### src/rtl/edge_detec_pkg.sv
// Shared types and mode decode helpers for the multi-channel edge detector.
package edge_detec_pkg;

    typedef enum logic [1:0] {
        EDGE_OFF  = 2'b00,
        EDGE_RISE = 2'b01,
        EDGE_FALL = 2'b10,
        EDGE_BOTH = 2'b11
    } edge_mode_e;

    function automatic logic mode_rise(input edge_mode_e m);
        return (m == EDGE_RISE) || (m == EDGE_BOTH);
    endfunction

    function automatic logic mode_fall(input edge_mode_e m);
        return (m == EDGE_FALL) || (m == EDGE_BOTH);
    endfunction

endpackage

### src/rtl/edge_chan.sv
// One input channel: synchroniser, debounce filter, edge detect, sticky flag
// and saturating event counter.
module edge_chan
    import edge_detec_pkg::*;
#(
    parameter int SYNC_STAGES = 2,
    parameter int DEB_W       = 4,
    parameter int CNT_W       = 8
) (
    input  logic             clk,
    input  logic             reset,
    input  logic             a_i,
    input  edge_mode_e       mode_i,
    input  logic [DEB_W-1:0] deb_len_i,
    input  logic             clr_i,
    output logic             re_o,
    output logic             fe_o,
    output logic             sticky_o,
    output logic [CNT_W-1:0] count_o
);

    localparam logic [CNT_W-1:0] CNT_MAX = {CNT_W{1'b1}};

    logic [SYNC_STAGES-1:0] sync_q, sync_d;
    logic                   lvl_q, lvl_d, lvl_prev_q;
    logic [DEB_W-1:0]       dcnt_q, dcnt_d;
    logic                   re_q, re_d, fe_q, fe_d;
    logic                   sticky_q, sticky_d;
    logic [CNT_W-1:0]       ecnt_q, ecnt_d;
    logic                   s, hit;

    assign s = sync_q[SYNC_STAGES-1];

    always_comb begin
        sync_d = {sync_q[SYNC_STAGES-2:0], a_i};
        lvl_d  = lvl_q;
        dcnt_d = dcnt_q;
        if (s == lvl_q) begin
            dcnt_d = '0;
        end else if (dcnt_q >= deb_len_i) begin
            lvl_d  = s;
            dcnt_d = '0;
        end else begin
            dcnt_d = dcnt_q + DEB_W'(1);
        end
    end

    // Edges are taken from the registered level one cycle after it moves.
    always_comb begin
        re_d     = lvl_q & ~lvl_prev_q & mode_rise(mode_i);
        fe_d     = ~lvl_q & lvl_prev_q & mode_fall(mode_i);
        hit      = re_d | fe_d;
        sticky_d = hit | (sticky_q & ~clr_i);
        ecnt_d   = ecnt_q;
        if (hit) begin
            if (clr_i)
                ecnt_d = CNT_W'(1);
            else if (ecnt_q != CNT_MAX)
                ecnt_d = ecnt_q + CNT_W'(1);
        end else if (clr_i) begin
            ecnt_d = '0;
        end
    end

    always_ff @(posedge clk) begin
        if (reset) begin
            sync_q     <= '0;
            lvl_q      <= 1'b0;
            lvl_prev_q <= 1'b0;
            dcnt_q     <= '0;
            re_q       <= 1'b0;
            fe_q       <= 1'b0;
            sticky_q   <= 1'b0;
            ecnt_q     <= '0;
        end else begin
            sync_q     <= sync_d;
            lvl_q      <= lvl_d;
            lvl_prev_q <= lvl_q;
            dcnt_q     <= dcnt_d;
            re_q       <= re_d;
            fe_q       <= fe_d;
            sticky_q   <= sticky_d;
            ecnt_q     <= ecnt_d;
        end
    end

    assign re_o     = re_q;
    assign fe_o     = fe_q;
    assign sticky_o = sticky_q;
    assign count_o  = ecnt_q;

endmodule

### src/rtl/edge_detec_multi.sv
// Multi-channel filtered edge detector: slices the buses into per-channel
// edge_chan instances and ORs the sticky flags into irq.
module edge_detec_multi
    import edge_detec_pkg::*;
#(
    parameter int N_CH        = 4,
    parameter int SYNC_STAGES = 2,
    parameter int DEB_W       = 4,
    parameter int CNT_W       = 8
) (
    input  logic                  clk,
    input  logic                  reset,
    input  logic [N_CH-1:0]       a_in,
    input  logic [2*N_CH-1:0]     edge_mode,
    input  logic [DEB_W-1:0]      debounce_len,
    input  logic [N_CH-1:0]       evt_clr,
    output logic [N_CH-1:0]       RE_detected,
    output logic [N_CH-1:0]       FE_detected,
    output logic [N_CH-1:0]       evt_sticky,
    output logic [N_CH*CNT_W-1:0] evt_count,
    output logic                  irq
);

    for (genvar i = 0; i < N_CH; i++) begin : g_ch
        edge_chan #(
            .SYNC_STAGES(SYNC_STAGES),
            .DEB_W      (DEB_W),
            .CNT_W      (CNT_W)
        ) u_chan (
            .clk      (clk),
            .reset    (reset),
            .a_i      (a_in[i]),
            .mode_i   (edge_mode_e'(edge_mode[2*i +: 2])),
            .deb_len_i(debounce_len),
            .clr_i    (evt_clr[i]),
            .re_o     (RE_detected[i]),
            .fe_o     (FE_detected[i]),
            .sticky_o (evt_sticky[i]),
            .count_o  (evt_count[CNT_W*i +: CNT_W])
        );
    end

    assign irq = |evt_sticky;

endmodule

### config.mk
export PLATFORM = ihp-sg13g2
export DESIGN_NAME = edge_detec_multi
export DESIGN_NICKNAME = d
export VERILOG_FILES = /design/src/rtl/edge_detec_pkg.sv /design/src/rtl/edge_chan.sv /design/src/rtl/edge_detec_multi.sv
export SDC_FILE = /design/constraint.sdc
export NUM_CORES = 1
export LEC_CHECK = 0
export ABC_AREA = 1
export BUFFER_PORTS_ARGS = -buffer_cell sg13g2_buf_2
export CORE_MARGIN = 24
export CORE_UTILIZATION = 40
export CTS_CLUSTER_DIAMETER = 200
export DETAILED_ROUTE_END_ITERATION = 16
export SYNTH_ARGS = -nofsm -noshare
export SYNTH_HDL_FRONTEND = slang
export SYNTH_HIERARCHICAL = 1
export SYNTH_SLANG_ARGS = --single-unit
export TNS_END_PERCENT = 50
### constraint.sdc
create_clock -name clk -period 1.7 [get_ports clk]
set_clock_uncertainty 0.1 [all_clocks]
set_input_delay 0.255 -clock clk [delete_from_list [all_inputs] [get_ports clk]]
set_output_delay 0.255 -clock clk [all_outputs]
set_load 0.005 [all_outputs]
==> flow_metrics.env, run 1 <==
export IMPL_floorplan_die_area_um2=31600
export IMPL_power_ir_vdd_worst_uv=5140
export IMPL_buffer_ports_inserted=66
export IMPL_drt_total_wl_um=11800
export IMPL_ys_ff_latch=76
export IMPL_maxCapViolations=0
export IMPL_first_global_vias=3210
export IMPL_slew_headroom_pct=89.8
export IMPL_globalRouteTotalUtil_pct=5.37
export IMPL_proportion_of_netlist_area_held_by_the_largest_area_contributor_pct=55.3
export IMPL_pwr_density_cell_nw_per_um2=445
export IMPL_postSynth_topFlopCell="dfrbpq_1"
export IMPL_final_max_slew_violation_count=0
export IMPL_post_synthesis_share_of_cell_area_spent_on_xor_and_xnor_gates_pct=3.45
export IMPL_synth_area_mux_share_pct=0
export IMPL_hold_viol_final=0
export IMPL_antenna_found_initial=0
export IMPL_arrival_ns=1.39
export IMPL_synth_compound_area_share_pct=10.5
export IMPL_drive_above_1_share_pct=17.7
export IMPL_detailedRoute_firstIterationViolations=153
export IMPL_worst_pin_slew_ns=0.255
export IMPL_p_leak_nw=511
export IMPL_coreArea_um2=16200
export IMPL_start_util_pct=41.6
export IMPL_final_period_minus_worst_setup_slack_ns=1.29
export IMPL_cts_made_buffers=17
export IMPL_fillerInstances=955
export IMPL_synth_most_common_cell="dfrbpq_1"
export IMPL_cp_end_kind="flop"
export IMPL_synthesis_area_um2=6730
export IMPL_place_hpwl_um=9300
export IMPL_cts_setup_buffers=0
export IMPL_multi_input_area_um2=2700
export IMPL_final_seq_area_um2=3720
export IMPL_placed_cell_area_um2=7910
export IMPL_drv_fanout=1
export IMPL_syn_instance_count=427
export IMPL_yosys_area_share_simple_pct=26.3
export IMPL_cell_internal_pwr_mw=3.23
export IMPL_wire_length_of_the_first_global_routing_pass_um=19400
export IMPL_design_portCount=67
export IMPL_cts_root_buffer="buf_4"
export IMPL_post_route_clock_period_utilization_pct=76.0
export IMPL_cts_sink_count=76
export IMPL_final_net_count=626
export IMPL_dr_pass1_iters=4
export IMPL_final_util_pct=52.7
export IMPL_required_ns=1.80
export IMPL_critical_path_class="primary input to flop"
export IMPL_yosys_top_cells_count="dfrbpq_1, nand2_1, a21oi_1"
export IMPL_grt_remaining_overflow=0
export IMPL_ant_nets=0
export IMPL_power_switching_fraction_pct=14.9
export IMPL_grt_start_max_net_pins=17
export IMPL_critPathMaxFanout=6
export IMPL_drc_errors=0
export IMPL_dominant_combinational_cell_family_by_area_after_synthesis="simple AND/OR/NAND/NOR gates"
export IMPL_hold_class="primary input to flop"
export IMPL_worstSkewPairLatency_ns=0.33
export IMPL_finalInstanceArea_um2=8520
export IMPL_power_frac_clock_pct=31.1
export IMPL_ys_seq_area_share_pct=55.3
export IMPL_max_clock_path_buffers=2
export IMPL_areaGrowthSynthToFinish_pct=26.6
export IMPL_synthTopCellsByArea="dfrbpq_1, a21oi_1, nand2_1, nor2_1, nand3_1"
export IMPL_reg2reg_slack_ns=0.48
export IMPL_path_clk_slew_ns=0.03
export IMPL_yosys_warnings=7
export IMPL_rows=33
export IMPL_comb_power_share_pct=4.0
export IMPL_power_sequential_fraction_pct=64.9
export IMPL_startpoint_kind_of_the_worst_setup_timing_path="primary input"
export IMPL_mean_area_per_synthesized_cell_um2=15.8
export IMPL_synthDominantAreaCellType="dfrbpq_1"
export IMPL_count_of_vias_placed_by_the_detailed_router=3084
export IMPL_status="finished with violations"
export IMPL_clock_tree_from_tritoncts="built"
export IMPL_htree_num_levels=4
export IMPL_well_tap_count=0
export IMPL_yosysUniqueCellTypes=22
export IMPL_die_w_um=178
export IMPL_report_final_setup_viol=0
export IMPL_gp_congestion=0.515
export IMPL_violations="max-fanout violations"
export IMPL_n_antenna_cell=0
export IMPL_viasPerCell=5.09
export IMPL_die_height_um=178
export IMPL_fin_tns_setup_ns=0
export IMPL_drt_wirelength_per_cell_um=19.5
export IMPL_grt_setup_unrepaired="no"
export IMPL_achievable_frequency_mhz=774
export IMPL_power_net_switching_mw=0.564
cells by family after synthesis:
group | after synthesis
AOI/OAI and AO/OA | 76
xor gates and xnor gates | 16
buffers and inverters | 48
DFF | 76
other | 4
and+or+nand+nor | 207
worst paths after layout:
check,startpoint,to,cells past startpoint
max,edge_mode[2],g_ch[1].u_chan/count_o[4],7
min,reset,g_ch[0].u_chan/count_o[3],2
max reg2reg,g_ch[1].u_chan/count_o[0],g_ch[1].u_chan/count_o[4],6
min reg2reg,g_ch[3].u_chan/sync_q[0],g_ch[3].u_chan/sync_q[1],1
layout make-up:
type	instances	share of cell area [%]
Inverter	44	2.90
Tie cell	76	6.47
Sequential cell	76	43.7
Clock inverter	4	0.255
Multi-Input combinational cell	299	31.7
Clock buffer	17	4.60
Timing Repair Buffer	90	10.4
flip-flops by register name, indices dropped and copies added, names as in the netlist:
name                    cells
g_ch.u_chan/count_o        32
g_ch.u_chan/dcnt_q         16
g_ch.u_chan/fe_o            4
g_ch.u_chan/lvl_prev_q      4
g_ch.u_chan/lvl_q           4
g_ch.u_chan/re_o            4
g_ch.u_chan/sticky_o        4
g_ch.u_chan/sync_q          8
timing repair:
action | CTS | global route
hold buffers | 12 | 0
resized for setup | 0 | 0
hold endpoints to repair | 12 | 0
routing by layer:
metal   vias up  global-route usage (%)  wire length [um]
Metal1     1736                       -                 -
Metal4        0                       0                80
Metal5        -                       0                 0
Metal2     1324                    13.8              6730
Metal3       24                    8.31              5010
cells in the final DEF (no fill, tap or decap), drive strengths merged, types with 8 or more instances in the layout:
master,synthesis,routed
nor2,58,58
nand3,28,28
buf,4,95
nand2,69,69
nor3,12,12
nand4,8,8
dlygate4sd3,0,12
tiehi,4,76
nand3b,8,8
nor2b,8,8
xnor2,16,16
a21oi,60,60
o21ai,12,12
inv,44,48
dfrbpq,76,76
nand2b,8,8
power by group through the flow:
stage | sequential (mW) | clock [mW] | combinational [mW]
4_1_cts | 2.46 | 1.22 | 0.152
2_1_floorplan | 2.48 | 0 | 0.0789
3_3_place_gp | 2.49 | 0 | 0.132
5_1_grt | 2.46 | 1.29 | 0.174
3_5_place_dp | 2.49 | 0 | 0.134
6_report | 2.46 | 1.18 | 0.153
metrics by stage:
step,hold slack [ns],cells,total power [mW],setup slack (ns)
6_report,0.0140,606,3.79,0.408
5_1_grt,0.00156,606,3.93,0.333
4_1_cts,0.00918,606,3.83,0.452
3_5_place_dp,0.149,573,2.62,0.416
3_3_place_gp,0.148,573,2.62,0.484
2_1_floorplan,0.146,499,2.56,0.683
critical path: stages:
cell and delay, ns:
dlygate4sd3_1 0.35, buf_2 0.08, nand3b_1 0.11, and2_1 0.13, nor2_1 0.22, nand3_1 0.13, a21oi_1 0.11
No activity file was read; power rests on OpenSTA's default activity.
==> run 2, diff against run 1 <==
Clock period 1.7 ns to 1.05 ns, I/O delays scaled along.
==> flow_metrics.env, run 2 (same netlist as run 1, synthesis figures left out) <==
export IMPL_status="finished with violations"
export IMPL_violations="negative hold slack, max-fanout violations, negative setup slack"
export IMPL_max_clock_path_buffers=2
export IMPL_required_ns=1.16
export IMPL_path_buf_inv=0
export IMPL_startpoint_kind_of_the_worst_setup_timing_path="flop"
export IMPL_final_period_minus_worst_setup_slack_ns=1.09
export IMPL_critical_path_top_delay_family="simple AND/OR/NAND/NOR gates"
export IMPL_worst_pin_slew_ns=0.199
export IMPL_coreArea_um2=16200
export IMPL_arrival_ns=1.19
export IMPL_layout_commonest_cell="buf_2"
export IMPL_htree_num_levels=4
export IMPL_detailedRoute_firstIterationViolations=131
export IMPL_cp_slowest_stage_delay_ns=0.19
export IMPL_design_portCount=67
export IMPL_ant_nets=0
export IMPL_path_clk_slew_ns=0.03
export IMPL_cts_root_buffer="buf_4"
export IMPL_wire_length_of_the_first_global_routing_pass_um=20000
export IMPL_post_cts_hold_buffer_count=16
export IMPL_n_antenna_cell=0
export IMPL_drv_fanout=1
export IMPL_rows=33
export IMPL_maxCapViolations=0
export IMPL_finalHoldWorstSlack_ns=-0.0273
export IMPL_worst_setup_path_endpoint="g_ch[2].u_chan/count_o[1]"
export IMPL_hold_path_depth=4
export IMPL_globalRoutemetal2Util_pct=14.3
export IMPL_die_w_um=178
export IMPL_timing_rr_start="g_ch[2].u_chan/count_o[2]"
export IMPL_dp_cells=626
export IMPL_placed_cell_area_um2=8330
export IMPL_critPathSlowestCell="dfrbpq_1"
export IMPL_floorplan_die_area_um2=31600
export IMPL_globalRouteTotalUtil_pct=5.56
export IMPL_count_of_vias_placed_by_the_detailed_router=3305
export IMPL_critical_path_class="flop to flop"
export IMPL_cts_sink_count=76
export IMPL_hold_class="primary input to flop"
export IMPL_global_route_usage_metal3_pct=8.45
export IMPL_reg2reg_slack_ns=-0.04
export IMPL_areaGrowthSynthToFinish_pct=37.4
export IMPL_critPathMaxFanout=7
export IMPL_p_leak_nw=471
export IMPL_cts_made_buffers=17
export IMPL_slew_headroom_pct=92.1
export IMPL_viasPerCell=4.94
export IMPL_antenna_found_initial=0
export IMPL_hold_viol_final=1
export IMPL_die_height_um=178
export IMPL_dr_pass1_iters=4
export IMPL_cp_end_kind="flop"
export IMPL_grt_setup_unrepaired="yes"
export IMPL_first_global_vias=3370
export IMPL_worstSetupPathDepth=6
export IMPL_grt_start_max_net_pins=17
export IMPL_drt_total_wl_um=12700
export IMPL_crit_path_cell_trace="nand3_1 -> nor3_2 -> nand4_1 -> nand2_2 -> nand2_1 -> a21oi_2"
export IMPL_gp_congestion=0.510
export IMPL_startpoint_of_the_worst_setup_timing_path="g_ch[2].u_chan/count_o[2]"
export IMPL_power_ir_vdd_worst_uv=10700
export IMPL_report_final_setup_viol=17
export IMPL_achievable_frequency_mhz=922
export IMPL_well_tap_count=0
export IMPL_most_common_layout_cells="buf_2, tiehi, dfrbpq_1, buf_1"
export IMPL_drc_errors=0
export IMPL_pwr_density_cell_nw_per_um2=671
export IMPL_start_util_pct=41.6
export IMPL_fin_tns_setup_ns=-0.174
export IMPL_post_route_clock_period_utilization_pct=103
export IMPL_setup_slack_ns=-0.0351
export IMPL_final_net_count=689
export IMPL_place_hpwl_um=9760
export IMPL_ff2ff_path_depth=6
export IMPL_drt_wirelength_per_cell_um=19.0
export IMPL_flip_flop_count_of_the_largest_register_after_layout=32
export IMPL_buffer_ports_inserted=66
export IMPL_stdcell_count=669
export IMPL_final_max_slew_violation_count=0
export IMPL_clock_tree_from_tritoncts="built"
export IMPL_drive_above_1_share_pct=26.6
export IMPL_critical_path_reg2reg_endpoint="g_ch[2].u_chan/count_o[1]"
export IMPL_finalInstanceArea_um2=9250
export IMPL_grtUsagemetal4_pct=0.144
export IMPL_grt_busiest_layer="Metal2"
export IMPL_worstSkewPairLatency_ns=0.33
export IMPL_final_util_pct=57.2
export IMPL_grt_remaining_overflow=0
==> run 2: cell count changes in the layout (fill, tap and decap cells not counted), moves of 4 or more <==
cell / before / now
nand2_1: 64 / 51
buf_2: 67 / 83
nor3_2: 4 / 8
dfrbpq_1: 76 / 63
nor2_1: 52 / 46
nor2_2: 6 / 12
a21oi_1: 60 / 51
nand2_2: 5 / 18
buf_1: 11 / 53
inv_2: 4 / 9
a21oi_2: 0 / 9
inv_1: 44 / 39
nor3_1: 8 / 4
dfrbpq_2: 0 / 13
==> run 2: per-layer routing <==
| metal | part of all wire (%) | routed length [um] | vias to the layer above |
|---|---|---|---|
| Metal1 | - | - | 1865 |
| Metal2 | 58 | 7410 | 1399 |
| Metal4 | 1.7 | 214 | 0 |
| Metal3 | 40 | 5100 | 41 |
| Metal5 | 0 | 0 | - |
==> run 2: final cells by class <==
cell class,count,area (um^2)
inverters,44,256
flip-flops and latches,76,3750
tie cells,76,552
fillers,934,6920
multi-input cells,299,2860
clock buffers,17,392
repair buffers,153,1430
clock inverters,4,21.8
==> run 2: stage by stage <==
step | setup WS (ns) | power, mW
5_1_grt | -0.114 | 6.42
4_1_cts | -0.00894 | 6.24
2_1_floorplan | 0.0333 | 4.15
3_3_place_gp | -0.0145 | 4.26
6_report | -0.0351 | 6.21
3_5_place_dp | -0.0624 | 4.27
==> run 2: timing repair <==
item,in CTS,in global routing
pin swaps,3,13
setup buffers,0,7
setup endpoints to repair,14,64
endpoints found under the hold margin,30,1
resized for setup,4,60
==> run 2: worst register-to-register path, stage by stage (launching register included) <==
cell      delay [ns]
dfrbpq_1        0.19
nand3_1         0.13
nor3_2          0.12
nand4_1         0.13
nand2_2         0.13
nand2_1         0.09
a21oi_2         0.07
==> run 2: power breakdown <==
part	switching, mW	internal [mW]
Sequential	0.0170	3.97
Combinational	0.161	0.126
Clock	0.774	1.16
==> run 2: worst min path at each step <==
stage	endpoint	slack (ns)	start
finish	g_ch[1].u_chan/fe_o	-0.03	edge_mode[3]
global route	g_ch[1].u_chan/fe_o	-0.04	edge_mode[3]
CTS	g_ch[1].u_chan/fe_o	-0.04	edge_mode[3]
detailed placement	g_ch[2].u_chan/sync_q[1]	0.15	g_ch[2].u_chan/sync_q[0]
global placement	g_ch[1].u_chan/sync_q[1]	0.15	g_ch[1].u_chan/sync_q[0]
floorplan	g_ch[0].u_chan/count_o[2]	0.11	reset
==> run 3, diff against run 2 <==
Settings changed: CORE_ASPECT_RATIO set to 0.9.
==> flow_metrics.env, run 3 (same netlist as run 1, synthesis figures left out) <==
export IMPL_p_leak_nw=463
export IMPL_n_antenna_cell=0
export IMPL_power_net_switching_mw=0.950
export IMPL_viasPerCell=4.86
export IMPL_power_switching_fraction_pct=15.3
export IMPL_multi_input_area_um2=2810
export IMPL_place_hpwl_um=9490
export IMPL_setup_slack_ns=-0.0360
export IMPL_cts_sink_count=76
export IMPL_pre_cts_slack_ns=-0.0463
export IMPL_antenna_found_initial=0
export IMPL_crit_path_cell_trace="nand3_1 -> nor3_2 -> nand4_1 -> nand2_2 -> nand2_1 -> a21oi_1"
export IMPL_count_of_vias_placed_by_the_detailed_router=3276
export IMPL_grt_remaining_overflow=0
export IMPL_grt_start_max_net_pins=17
export IMPL_worstSkewPairLatency_ns=0.33
export IMPL_drv_fanout=1
export IMPL_final_util_pct=58.2
export IMPL_final_max_slew_violation_count=0
export IMPL_floorplan_die_area_um2=31600
export IMPL_power_frac_clock_pct=31.1
export IMPL_max_clock_path_buffers=2
export IMPL_cts_made_buffers=17
export IMPL_final_net_count=694
export IMPL_fin_tns_setup_ns=-0.214
export IMPL_critPathMaxFanout=7
export IMPL_design_portCount=67
export IMPL_clock_tree_from_tritoncts="built"
export IMPL_startpoint_kind_of_the_worst_setup_timing_path="flop"
export IMPL_ant_nets=0
export IMPL_drt_wirelength_per_cell_um=18.6
export IMPL_die_height_um=171
export IMPL_rows=31
export IMPL_pwr_density_cell_nw_per_um2=669
export IMPL_critPathSlowestCell="dfrbpq_1"
export IMPL_comb_power_share_pct=4.8
export IMPL_wire_length_of_the_first_global_routing_pass_um=20000
export IMPL_most_common_layout_cells="buf_2, tiehi, dfrbpq_1, nand2_1"
export IMPL_buffer_ports_inserted=66
export IMPL_flip_flop_count_of_the_largest_register_after_layout=32
export IMPL_achievable_frequency_mhz=921
export IMPL_globalRouteTotalUtil_pct=5.51
export IMPL_drc_errors=0
export IMPL_total_power_mw=6.21
export IMPL_hold_class="primary input to flop"
export IMPL_path_clk_slew_ns=0.03
export IMPL_arrival_ns=1.19
export IMPL_cell_internal_pwr_mw=5.26
export IMPL_slew_headroom_pct=91.9
export IMPL_detailedRoute_firstIterationViolations=114
export IMPL_power_sequential_fraction_pct=64.1
export IMPL_drt_total_wl_um=12600
export IMPL_dr_pass1_iters=4
export IMPL_die_w_um=185
export IMPL_cp_end_kind="flop"
export IMPL_hold_viol_final=0
export IMPL_cts_root_buffer="buf_4"
export IMPL_layout_commonest_cell="buf_2"
export IMPL_final_seq_area_um2=3740
export IMPL_gp_congestion=0.496
export IMPL_coreArea_um2=16000
export IMPL_finalInstanceArea_um2=9290
export IMPL_critical_path_class="flop to flop"
export IMPL_critical_path_top_delay_family="simple AND/OR/NAND/NOR gates"
export IMPL_status="finished with violations"
export IMPL_start_util_pct=42.1
export IMPL_power_ir_vdd_worst_uv=5810
export IMPL_placed_cell_area_um2=8340
export IMPL_final_period_minus_worst_setup_slack_ns=1.09
export IMPL_violations="max-fanout violations, negative setup slack"
export IMPL_path_buf_inv=0
export IMPL_drive_above_1_share_pct=24.9
export IMPL_report_final_setup_viol=18
export IMPL_post_route_clock_period_utilization_pct=103
export IMPL_required_ns=1.15
export IMPL_maxCapViolations=0
export IMPL_well_tap_count=0
export IMPL_cp_slowest_stage_delay_ns=0.18
export IMPL_first_global_vias=3367
export IMPL_htree_num_levels=4
export IMPL_areaGrowthSynthToFinish_pct=38.0
export IMPL_fillerInstances=898
export IMPL_grt_setup_unrepaired="yes"
export IMPL_worst_pin_slew_ns=0.203
run 3: changes by cell type in the layout (fill, tap and decap cells not counted), moves of 2 or more:
cell / change
and2_1: +2
and2_2: -2
dlygate4sd3_1: +4
inv_1: +3
inv_2: -3
nand2_1: +3
nand2_2: -3
nor3_1: +3
nor3_2: -3
run 3: cell type report:
| type | count | share of cell area (%) |
|---|---|---|
| multi-input cells | 299 | 30.3 |
| clock inverters | 4 | 0.234 |
| inverters | 44 | 2.69 |
| flip-flops and latches | 76 | 40.3 |
| tie cells | 76 | 5.94 |
| repair buffers | 158 | 16.3 |
| clock buffers | 17 | 4.22 |
run 3: what timing repair did:
action	CTS	global route
pin swaps	3	14
resized for setup	3	47
hold buffers	18	0
gates cloned	0	0
endpoints found under the hold margin	23	0
setup buffers	0	10
setup endpoints to repair	4	56
run 3: final timing paths:
| check | startpoint | end | slack (ns) | depth (start not counted) |
|---|---|---|---|---|
| setup / recovery | g_ch[0].u_chan/count_o[1] | g_ch[0].u_chan/count_o[4] | -0.04 | 6 |
| setup reg to reg | g_ch[0].u_chan/count_o[1] | g_ch[0].u_chan/count_o[4] | -0.04 | 6 |
| hold / removal | edge_mode[0] | g_ch[0].u_chan/sticky_o | 0.03 | 4 |
| hold reg to reg | g_ch[1].u_chan/sync_q[0] | g_ch[1].u_chan/sync_q[1] | 0.16 | 1 |
run 3: stage by stage:
stage / cells / hold WS [ns]
after floorplan: 499 / 0.110
after global placement: 625 / 0.150
after detailed placement: 625 / 0.151
after CTS: 664 / -0.0358
after global routing: 674 / 0.0150
final: 674 / 0.0311
run 3: per-layer routing:
metal   routed length, um  vias up  GRT usage (%)
Metal5                  0        -              0
Metal4                104        0              0
Metal3               5110       24           8.72
Metal2               7350     1381           13.9
Metal1                  -     1871              -
run 3: power groups by stage:
stage	clock network, mW	logic (mW)	registers (mW)
final	1.93	0.299	3.98
after global routing	2.12	0.337	3.98
after CTS	1.99	0.285	3.98
after detailed placement	0	0.246	4.02
after global placement	0	0.243	4.02
after floorplan	0	0.128	4.02
run 3: worst reg2reg max path: cells and delay by family, from the launching register on:
family | cells | stage delay (ns)
AO/OA/AOI/OAI | 1 | 0.07
flip-flops | 1 | 0.18
AND/OR/NAND/NOR | 5 | 0.61
